===== src/rtl/relu_maxpool2x2_stream.sv =====
// rtl/relu_maxpool2x2_stream.sv - per-channel ReLU followed by 2x2 stride-2 max-pool on a raster stream
module relu_maxpool2x2_stream #(
    parameter int IN_W  = 24,
    parameter int IN_H  = 24,
    parameter int DW    = 15,
    parameter int IDX_W = 8
) (
    input  logic             clk,
    input  logic             rst_n,
    input  logic             valid_in,
    input  logic             frame_start,
    input  logic [DW-1:0]    conv_in_1,
    input  logic [DW-1:0]    conv_in_2,
    input  logic [DW-1:0]    conv_in_3,
    output logic [DW-1:0]    pool_out_1,
    output logic [DW-1:0]    pool_out_2,
    output logic [DW-1:0]    pool_out_3,
    output logic [IDX_W-1:0] pool_idx,
    output logic             valid_out,
    output logic             frame_done
);
    localparam int CW       = $clog2(IN_W);
    localparam int RW       = $clog2(IN_H);
    localparam int HALF_W   = IN_W / 2;
    localparam int LAST_IDX = (IN_W / 2) * (IN_H / 2) - 1;

    logic [CW-1:0]    col_cnt, cur_col;
    logic [RW-1:0]    row_cnt, cur_row;
    logic [CW-2:0]    hcol;
    logic [IDX_W-1:0] idx_calc;
    logic             fire;

    logic [DW-1:0] x      [3];
    logic [DW-1:0] r      [3];
    logic [DW-1:0] h      [3];
    logic [DW-1:0] v      [3];
    logic [DW-1:0] h_hold [3];
    logic [DW-1:0] line_buf [3][HALF_W];

    function automatic logic [DW-1:0] smax(input logic [DW-1:0] a, input logic [DW-1:0] b);
        return ($signed(a) > $signed(b)) ? a : b;
    endfunction

    // frame_start realigns the sample on the same cycle, so it is treated as pixel (0,0)
    assign cur_col  = frame_start ? '0 : col_cnt;
    assign cur_row  = frame_start ? '0 : row_cnt;
    assign hcol     = cur_col[CW-1:1];
    assign fire     = valid_in && cur_row[0] && cur_col[0];
    assign idx_calc = IDX_W'(cur_row[RW-1:1]) * IDX_W'(HALF_W) + IDX_W'(hcol);

    assign x[0] = conv_in_1;
    assign x[1] = conv_in_2;
    assign x[2] = conv_in_3;

    always_comb begin
        for (int i = 0; i < 3; i++) begin
            r[i] = x[i][DW-1] ? '0 : x[i];
            h[i] = smax(h_hold[i], r[i]);
            v[i] = smax(line_buf[i][hcol], h[i]);
        end
    end

    // Datapath storage is fully overwritten each window before use, so it carries no reset
    always_ff @(posedge clk) begin
        if (valid_in) begin
            for (int i = 0; i < 3; i++) begin
                if (!cur_col[0])
                    h_hold[i] <= r[i];
                else if (!cur_row[0])
                    line_buf[i][hcol] <= h[i];
            end
        end
    end

    always_ff @(posedge clk or negedge rst_n) begin
        if (!rst_n) begin
            col_cnt <= '0;
            row_cnt <= '0;
        end else if (valid_in) begin
            if (cur_col == CW'(IN_W - 1)) begin
                col_cnt <= '0;
                row_cnt <= (cur_row == RW'(IN_H - 1)) ? '0 : cur_row + 1'b1;
            end else begin
                col_cnt <= cur_col + 1'b1;
                row_cnt <= cur_row;
            end
        end else if (frame_start) begin
            col_cnt <= '0;
            row_cnt <= '0;
        end
    end

    always_ff @(posedge clk or negedge rst_n) begin
        if (!rst_n) begin
            pool_out_1 <= '0;
            pool_out_2 <= '0;
            pool_out_3 <= '0;
            pool_idx   <= '0;
            valid_out  <= 1'b0;
            frame_done <= 1'b0;
        end else begin
            valid_out  <= fire;
            frame_done <= fire && (idx_calc == IDX_W'(LAST_IDX));
            if (fire) begin
                pool_out_1 <= v[0];
                pool_out_2 <= v[1];
                pool_out_3 <= v[2];
                pool_idx   <= idx_calc;
            end
        end
    end
endmodule


===== config.mk =====
export PLATFORM = ihp-sg13g2
export DESIGN_NAME = relu_maxpool2x2_stream
export DESIGN_NICKNAME = d
export VERILOG_FILES = /design/src/rtl/relu_maxpool2x2_stream.sv
export SDC_FILE = /design/constraint.sdc
export NUM_CORES = 1
export LEC_CHECK = 0
export BUFFER_PORTS_ARGS = -buffer_cell sg13g2_buf_2
export CELL_PAD_IN_SITES_DETAIL_PLACEMENT = 0
export CELL_PAD_IN_SITES_GLOBAL_PLACEMENT = 1
export CORE_MARGIN = 22
export CORE_UTILIZATION = 40
export DETAILED_ROUTE_END_ITERATION = 10
export PLACE_DENSITY = 0.76
export SYNTH_ARGS = -nofsm -noshare
export SYNTH_HDL_FRONTEND = slang
export SYNTH_SLANG_ARGS = --single-unit

===== constraint.sdc =====
create_clock -name clk -period 3.5 [get_ports clk]
set_clock_uncertainty 0.1 [all_clocks]
set_input_delay 0.7 -clock clk [delete_from_list [all_inputs] [get_ports clk]]
set_output_delay 0.7 -clock clk [all_outputs]
set_load 0.01 [all_outputs]

==> results.md, run 1 <==
- Outcome: finished, violations left
- Failing checks: max-fanout violations
- Final Max Tran Viols: 0
- Row cnt: 100
- Grt ovf: 0
- I/O Pins: 104
- Tightest Pin Transition: 0.486 ns
- CTS Hold Buffers Added: 0
- Seq/Total Area, Yosys: 0.510
- CTS resizes: 0
- Postcts setup bufs: 0
- Nets: 4590
- Setup repair after global routing missed its margin: false
- Reg clk slew, reported paths: 0.03 ns
- WP data required: 3.62 ns
- WL Metal4: 5420 µm
- Yosys warning total: 3
- Leak: 5080 nW
- Worst Path Class, Setup: in2reg
- Placeable Area: 0.144 mm²
- Wire length on Metal2: 69800 µm
- Initial Util: 0.405
- Antenna violations before repair: 0
- Die Ht: 426 µm
- Total Routing Usage GR: 0.0949
- Hold WS: 0.178 ns
- Register bit total from synthesis: 608
- Hold path depth: 2
- WL/cell: 29.9 µm
- CTS tree: built
- Worst reg2reg path depth: 19
- Antenna Violating Nets Remaining: 0
- Final Hold Viols: 0
- Area contributors post-synth: dfrbpq_1 (51%), o21ai_1 (11%), nand2_1 (8.8%), buf_1 (4.3%), mux2_1 (4.1%)
- Most frequent cell after synthesis: o21ai_1
- # fillers: 8501
- Min Tclk post-route: 3.31 ns
- # setup viols final: 0
- Cts bufs inserted: 93
- DP Wirelength: 106000 µm
- Clock Latency Late Sink: 0.34 ns
- Via-to-Cell Ratio: 6.15
- CP Capture Type: register
- Prevailing post-synth register cell: dfrbpq_1
- Die area: 0.182 mm²
- Largest net degree at the start of global routing: 17
- Layout area overhead: 17.7%
- Worst setup SP type: primary input
- CTS Root Cell: buf_16
- Critical Path AT: 3.43 ns
- Synth cell count leaders: o21ai_1 (710), nand2_1 (706), dfrbpq_1 (608)
- Synth area leader: dfrbpq_1
- Worst rel slew slack: 0.806
- Yosys top cell area share: 0.510
- Clock tree sinks: 608
- Crit share post-route: 0.945
- DRT iter0 DRCs: 1526
- Cells after Synth: 3678
- Tapcells: 0
- CTS max path bufs: 3
- Placer Congestion: 0.482
- Critical-path maximum fanout: 8
- Max_cap viols: 0
- Routed Metal3 length: 60100 µm
- VDD IR max: 8.55 mV
- Pins over their fanout limit: 1
- Vias: 27900
- Syn Std Cell Area: 0.0584 mm²
- Port Buf Inserts: 100
- H-tree Lvls: 4
- R2R Setup Slk: 0.27 ns
- Antenna Cells: 0
- PD cells: 272 mW/mm²
- Horiz. Die Dim: 426 µm
- Syn_area_per_cell: 15.9 µm²
- DRC: 0
- Total power: 0.0187 W
- Worst min path class: reg2reg
- TritonRoute pass-1 iters: 5
- Synth unique cells: 38
- First-pass GRT wire length: 202000 µm
- Share of layout cells above drive strength 1: 0.0729
- Final WL: 136000 µm
- Number of global-route vias before repair: 27700
- Fmax: 302 MHz
-- cell families (layout without fill, tap and decap cells) --
group,count (synthesis),count (layout),synth area share
other cells,2,549,0.000248
mux,144,144,0.0485
xor+xnor,44,44,0.0109
buf+inv,538,856,0.0725
flops,608,608,0.510
simple gates,1241,1241,0.175
compound gates,1101,1101,0.183
-- through the flow --
stage	setup slack, ns	utilization	std cells	TNS, ns	instance area (µm²)
after CTS	0.0998	0.476	4543	0	68800
after floorplan	0.206	-	4225	0	62400
after global routing	0.00187	0.476	4543	0	68800
after detailed placement	-0.198	0.446	4446	-4.59	64400
final	0.193	0.476	4543	0	68800
after global placement	-0.189	0.446	4446	-4.67	64400
-- placed cells by master (no fill, tap or decap), types with 7 or more instances in the layout --
cell,Yosys,final
o21ai_1,710,710
nor4_1,22,22
tiehi,1,546
a22oi_1,158,158
dfrbpq_1,608,607
or4_1,10,10
or2_1,27,27
xnor2_1,37,37
nor2_1,117,116
a221oi_1,54,54
buf_2,75,178
xor2_1,7,7
or3_1,16,16
nand2_1,706,706
nand3_1,65,65
and3_1,14,14
inv_1,86,85
buf_8,7,20
nand2b_1,82,82
nand3b_1,25,25
nor3_1,17,17
nand4_1,23,23
and4_1,11,11
mux4_1,11,11
a21o_1,40,40
buf_16,2,97
and2_1,51,51
nor2b_1,48,48
buf_1,346,450
mux2_1,133,133
buf_4,22,25
a21oi_1,138,138
-- flip-flops by register name, summed over array words and instances, names as in the netlist --
name / flops
valid_out: 1
line_buf: 504
pool_idx: 8
pool_out_1: 14
pool_out_2: 14
pool_out_3: 14
row_cnt: 5
frame_done: 1
col_cnt: 5
h_hold: 42
-- worst paths after layout --
| check | start | endpoint |
|---|---|---|
| worst max-delay path | frame_start | pool_out_1[1] |
| worst min-delay path | line_buf[0][397] | line_buf[0][397] |
| worst max register to register | col_cnt[1] | pool_out_1[1] |
| worst min register to register | line_buf[0][397] | line_buf[0][397] |
| max in group asynchronous | rst_n | pool_out_3[5] |
| min in group asynchronous | rst_n | pool_out_1[8] |
-- critical path, stage by stage --
cell and delay, ns:
buf_2 0.12, buf_2 0.16, nand2b_1 0.12, nor2_1 0.15, buf_4 0.19, a22oi_1 0.09, a221oi_1 0.37, buf_2 0.22
a21oi_1 0.08, or3_1 0.15, nor3_1 0.11, a21o_1 0.11, nand2_1 0.06, o21ai_1 0.13, nand4_1 0.13, nand3_1 0.10
buf_4 0.14, mux2_1 0.17, mux2_1 0.11
-- routing by layer --
| layer | share of wire | GRT usage |
|---|---|---|
| Metal2 | 0.51 | 0.231 |
| Metal3 | 0.44 | 0.153 |
| Metal4 | 0.040 | 0.00231 |
| Metal5 | 0.0027 | 0.000871 |
-- area by class of cell --
class | instances | area (µm²) | area share
sequential | 608 | 29800 | 0.433
multi-input combinational | 2530 | 24400 | 0.355
timing repair buffer | 673 | 5720 | 0.0831
clock buffer | 97 | 4400 | 0.0640
tie | 549 | 3980 | 0.0579
inverter | 86 | 470 | 0.00683
-- power by group --
part	internal, W	switching [W]	total, W
Clock	0.00402	0.00213	0.00616
Sequential	0.00981	0.000142	0.00995
Combinational	0.00105	0.00151	0.00256
(Power assumes the default switching activity.)
==> run 2, diff against run 1 <==
--- a/config.mk
+++ b/config.mk
@@ -11,7 +11,7 @@
 export CORE_MARGIN = 22
 export CORE_UTILIZATION = 40
 export DETAILED_ROUTE_END_ITERATION = 10
-export PLACE_DENSITY = 0.76
+export PLACE_DENSITY = 0.73
 export SYNTH_ARGS = -nofsm -noshare
 export SYNTH_HDL_FRONTEND = slang
 export SYNTH_SLANG_ARGS = --single-unit
==> constraint.sdc (replaced) <==
create_clock -name clk -period 3.2 [get_ports clk]
set_clock_uncertainty 0.1 [all_clocks]
set_input_delay 0.64 -clock clk [delete_from_list [all_inputs] [get_ports clk]]
set_output_delay 0.64 -clock clk [all_outputs]
set_load 0.01 [all_outputs]
==> results.md, run 2 (synthesis results as in run 1) <==
- Outcome: finished, violations left
- Failing checks: max-fanout violations
- DRC: 0
- # setup viols final: 0
- DP Wirelength: 110000 µm
- Commonest non-fill, non-tap cell in the layout: o21ai_1
- Vias: 28500
- Total Routing Usage GR: 0.0978
- Most frequent cell on the critical path: mux2_1
- Die Ht: 426 µm
- Min Tclk post-route: 3.07 ns
- Fmax: 326 MHz
- H-tree Lvls: 4
- Antenna Cells: 0
- GRT Metal3 Usage: 0.157
- Worst Setup Slack, final: 0.134 ns
- CTS tree: built
- Tightest Pin Transition: 0.650 ns
- Number of buffers and inverters on the critical path: 5
- Clock tree sinks: 608
- Crit share post-route: 0.958
- Max_cap viols: 0
- Critical Path AT: 3.19 ns
- CP delay by family, top: simple AND/OR/NAND/NOR gates
- Via-to-Cell Ratio: 6.03
- Antenna violations before repair: 0
- Tapcells: 0
- PD cells: 292 mW/mm²
- Placer Congestion: 0.484
- CP Capture Type: register
- Antenna Violating Nets Remaining: 0
- Slowest library cell on the worst path: mux2_1
- TritonRoute pass-1 iters: 5
- Worst min path class: reg2reg
- Commonest cells after routing, fill and taps aside: o21ai_1 (710), nand2_1 (704), dfrbpq_1 (606), tiehi (546), buf_1 (517)
- Port Buf Inserts: 100
- Final Hold Viols: 0
- Post-Place Cells: 4610
- GR Layer Usage Metal4: 0.000711
- R2R Setup Slk: 0.22 ns
- CTS Root Cell: buf_16
- Hold path depth: 2
- Layout area overhead: 21.5%
- Grt ovf: 0
- WP data required: 3.32 ns
- WL/cell: 29.7 µm
- Worst-path cell chain: buf_2 -> nand2b_1 -> a221oi_1 -> o21ai_1 -> nor4_1 -> buf_2 -> mux2_1 -> buf_1 -> a221oi_1 -> a22oi_1 -> o21ai_1 -> nand3_1 -> nand4_1 -> nand4_1 -> nand3_1 -> buf_4 -> buf_4 -> mux2_1 -> mux2_1
- Largest net degree at the start of global routing: 17
- Post-route insts no fill: 4722
- Row cnt: 100
- Final Max Tran Viols: 0
- Total power: 0.0207 W
- Leak: 4980 nW
- DRT iter0 DRCs: 1506
- Worst r2r src: h_hold[0][11]
- Setup repair after global routing missed its margin: true
- Max FFs per register: 504
- I/O Pins: 104
- VDD IR max: 8.86 mV
- Nets: 4769
- Worst setup SP type: primary input
- Reg clk slew, reported paths: 0.02 ns
- CTS max path bufs: 3
- Worst Hold Path EP: pool_idx[3]
- Placeable Area: 0.144 mm²
- Share of layout cells above drive strength 1: 0.0968
- Cts bufs inserted: 93
- Largest regs: line_buf: 504 flops, h_hold: 42 flops
- Final WL: 140000 µm
- Pins over their fanout limit: 1
- Initial Util: 0.405
- Slowest Stage Delay on Critical Path: 0.23 ns
- Metal2 usage: 0.241
- Worst rel slew slack: 0.741
- Grt peak-use layer: Metal2
- Hold wc startpoint: pool_idx[3]
- Worst reg2reg path depth: 18
- Reg-to-reg endpoint: pool_out_1[1]
- Critical-path maximum fanout: 7
- Clock Latency Late Sink: 0.36 ns
- Worst Path Class, Setup: in2reg
- Largest register by flop count: line_buf
- Number of global-route vias before repair: 28100
- Pre-CTS setup slack: -0.310 ns
- First-pass GRT wire length: 207000 µm
- Die area: 0.182 mm²
- Horiz. Die Dim: 426 µm
-- run 2: changes by cell type in the layout (fill, tap and decap cells not counted), sizes merged --
cell,delta
buf,+179
-- run 2: what timing repair did --
item,in CTS,in global routing
pin swaps,1,28
resized for setup,1,49
endpoints found under the setup margin,12,38
hold buffers,0,0
setup buffers,1,14
-- run 2: final cells by class --
class	count	area, µm²
Fill cell	8448	73400
Inverter	86	470
Timing Repair Buffer	852	7890
Tie cell	549	3980
Clock buffer	97	4400
Multi-Input combinational cell	2530	24500
Sequential cell	608	29800
-- run 2: metal layers --
layer,vias up,part of all wire,routed length (µm)
Metal3,514,0.44,61700
Metal5,-,0.00014,20
Metal1,14600,-,-
Metal4,4,0.028,3900
Metal2,13300,0.53,74600
-- run 2: stage by stage --
stage | TNS [ns] | utilization | area [µm²] | hold WS [ns]
detailed placement | -9.21 | 0.459 | 66300 | 0.176
global route | -0.0856 | 0.492 | 71000 | 0.190
global placement | -7.75 | 0.459 | 66300 | 0.170
CTS | 0 | 0.489 | 70700 | 0.183
finish | 0 | 0.492 | 71000 | 0.180
floorplan | 0 | - | 62400 | 0.160
-- run 2: worst register-to-register path, stage delays in order (launching register included) --
cell	delay [ns]
dfrbpq_1	0.23
inv_1	0.12
a221oi_1	0.18
o21ai_1	0.13
nor4_1	0.22
buf_2	0.13
mux2_1	0.23
buf_1	0.15
a221oi_1	0.20
a22oi_1	0.11
o21ai_1	0.11
nand3_1	0.15
nand4_1	0.10
nand4_1	0.13
nand3_1	0.07
buf_4	0.11
buf_4	0.11
mux2_1	0.17
mux2_1	0.11
-- run 2: worst max path at each step --
stage | slack (ns) | startpoint | end | cells after the start
floorplan | 0.002 | conv_in_3[14] | pool_out_3[12] | 20
detailed placement | -0.31 | frame_start | pool_out_1[3] | 19
global placement | -0.23 | frame_start | pool_out_3[9] | 21
global route | -0.03 | col_cnt[2] | pool_out_1[1] | 22
CTS | 0.02 | col_cnt[2] | pool_out_1[3] | 19
finish | 0.13 | conv_in_1[14] | pool_out_1[1] | 19
-- run 2: report_power, final --
part           switching [W]  internal [W]
clock                0.00235       0.00440
sequential          0.000154        0.0107
combinational        0.00172       0.00136
total                0.00423        0.0165
==> run 3, diff against run 2 <==
--- a/config.mk
+++ b/config.mk
@@ -11,7 +11,7 @@
 export CORE_MARGIN = 22
 export CORE_UTILIZATION = 40
 export DETAILED_ROUTE_END_ITERATION = 10
-export PLACE_DENSITY = 0.73
+export PLACE_DENSITY_LB_ADDON = 0.1
 export SYNTH_ARGS = -nofsm -noshare
 export SYNTH_HDL_FRONTEND = slang
 export SYNTH_SLANG_ARGS = --single-unit
==> results.md, run 3 (synthesis results as in run 1) <==
- Vias: 27800
- CP delay by family, top: buffers and inverters
- Largest regs: line_buf: 504 flops, h_hold: 42 flops
- CP Capture Type: register
- Leak: 4970 nW
- Reg clk slew, reported paths: 0.02 ns
- DRT iter0 DRCs: 1320
- First-pass GRT wire length: 211000 µm
- WL Metal4: 3330 µm
- H-tree Lvls: 4
- Worst-path cell chain: buf_2 -> buf_2 -> buf_1 -> nand2_1 -> a21oi_1 -> o21ai_1 -> a21oi_1 -> nor3_2 -> buf_8 -> buf_1 -> mux2_1 -> a221oi_1 -> and2_1 -> nand4_1 -> buf_1 -> nor4_1 -> a221oi_1 -> buf_4 -> mux2_1 -> o21ai_1
- Via-to-Cell Ratio: 5.90
- Crit share post-route: 0.936
- DRC: 0
- Failing checks: max-fanout violations
- CTS max path bufs: 3
- Cts bufs inserted: 93
- Commonest cells after routing, fill and taps aside: o21ai_1 (710), nand2_1 (706), dfrbpq_1 (607), tiehi (546), buf_1 (544)
- Fin area: 0.0709 mm²
- Tightest Pin Transition: 0.477 ns
- Final Hold Viols: 0
- Hold wc startpoint: line_buf[0][68]
- Grt ovf: 0
- Final Max Tran Viols: 0
- Slowest library cell on the worst path: mux2_1
- Max FFs per register: 504
- Row cnt: 100
- Outcome: finished, violations left
- Worst reg2reg path depth: 20
- Reg-to-reg endpoint: pool_out_2[1]
- Worst min path class: reg2reg
- R2R Setup Slk: 0.23 ns
- CTS Root Cell: buf_16
- VDD IR max: 9.91 mV
- Layout area overhead: 21.2%
- Worst rel slew slack: 0.810
- I/O Pins: 104
- TritonRoute pass-1 iters: 5
- Clock Latency Late Sink: 0.34 ns
- Initial Util: 0.405
- WP data required: 3.30 ns
- Min Tclk post-route: 3.00 ns
- Fmax: 334 MHz
- Horiz. Die Dim: 426 µm
- Worst r2r src: col_cnt[2]
- Wire length on Metal2: 77300 µm
- Pins over their fanout limit: 1
- Port Buf Inserts: 100
- Final WL: 143000 µm
- Tapcells: 0
- Worst setup SP type: primary input
- Placer Congestion: 0.484
- Number of buffers and inverters on the critical path: 7
- Nets: 4760
- Max_cap viols: 0
- Hold path depth: 2
- CTS tree: built
- Total Routing Usage GR: 0.100
- Number of global-route vias before repair: 28300
- Setup repair after global routing missed its margin: false
- Antenna Violating Nets Remaining: 0
- Largest net degree at the start of global routing: 17
- Hold WS: 0.179 ns
- Slowest Stage Delay on Critical Path: 0.19 ns
- Critical-path maximum fanout: 8
- Commonest non-fill, non-tap cell in the layout: o21ai_1
- Largest register by flop count: line_buf
- CTS Hold Buffers Added: 0
- Critical Path AT: 3.10 ns
- # setup viols final: 0
- Die Ht: 426 µm
- DP Wirelength: 113000 µm
- Routed Metal3 length: 62600 µm
- Antenna violations before repair: 0
- Placeable Area: 0.144 mm²
- Clock tree sinks: 608
- Share of layout cells above drive strength 1: 0.0866
- Area after DPL: 0.0664 mm²
- PD cells: 292 mW/mm²
- Worst Hold Path EP: line_buf[0][68]
- Worst Path Class, Setup: in2reg
- WL/cell: 30.4 µm
- Most frequent cell on the critical path: buf_1
- Die area: 0.182 mm²
- Antenna Cells: 0
run 3: cell types whose count changed in the layout (fill, tap and decap cells not counted), sizes merged:
cell,delta
buf,-9
run 3: power breakdown:
part	total [W]	switching, W	internal [W]
registers	0.0109	0.000150	0.0107
logic	0.00308	0.00173	0.00136
clock network	0.00676	0.00236	0.00440
run 3: tightest hold or removal path: stages (launching register included):
cell	delay, ns
dfrbpq_1	0.17
nand2_1	0.04
o21ai_1	0.04
run 3: worst max path at each step:
stage / startpoint / endpoint / slack [ns] / cells past startpoint
global route: col_cnt[2] / pool_out_2[1] / 0.003 / 19
detailed placement: conv_in_2[14] / pool_out_2[1] / -0.14 / 20
CTS: col_cnt[1] / pool_out_2[1] / 0.11 / 20
global placement: conv_in_1[14] / pool_out_1[1] / -0.12 / 19
floorplan: conv_in_3[14] / pool_out_3[12] / 0.002 / 20
finish: conv_in_2[14] / pool_out_2[1] / 0.20 / 20
run 3: timing repair:
action                     CTS  global route
gates resized for setup      0            18
hold endpoints to repair     0             0
setup endpoints to repair    0            37
setup buffers                0             1
run 3: metal layers:
layer / global-route usage / up-vias / part of all wire
Metal1: - / 14600 / -
Metal2: 0.247 / 12800 / 0.54
Metal3: 0.162 / 406 / 0.44
Metal4: 0.000481 / 8 / 0.023
Metal5: 0 / - / 0.00055
run 3: area by class of cell:
class	instances	area, µm²
Fill cell	8512	73600
Sequential cell	608	29800
Multi-Input combinational cell	2530	24400
Timing Repair Buffer	843	7790
Clock buffer	97	4400
Tie cell	549	3980
Inverter	86	470
run 3: through the flow:
step	utilization	setup slack, ns	power, W	setup TNS, ns	std cells
6_report	0.491	0.205	0.0207	0	4713
3_3_place_gp	0.460	-0.125	0.0140	-2.69	4615
3_5_place_dp	0.460	-0.144	0.0140	-4.07	4615
2_1_floorplan	-	0.00219	0.0129	0	4225
4_1_cts	0.490	0.113	0.0208	0	4712
5_1_grt	0.491	0.00345	0.0214	0	4713
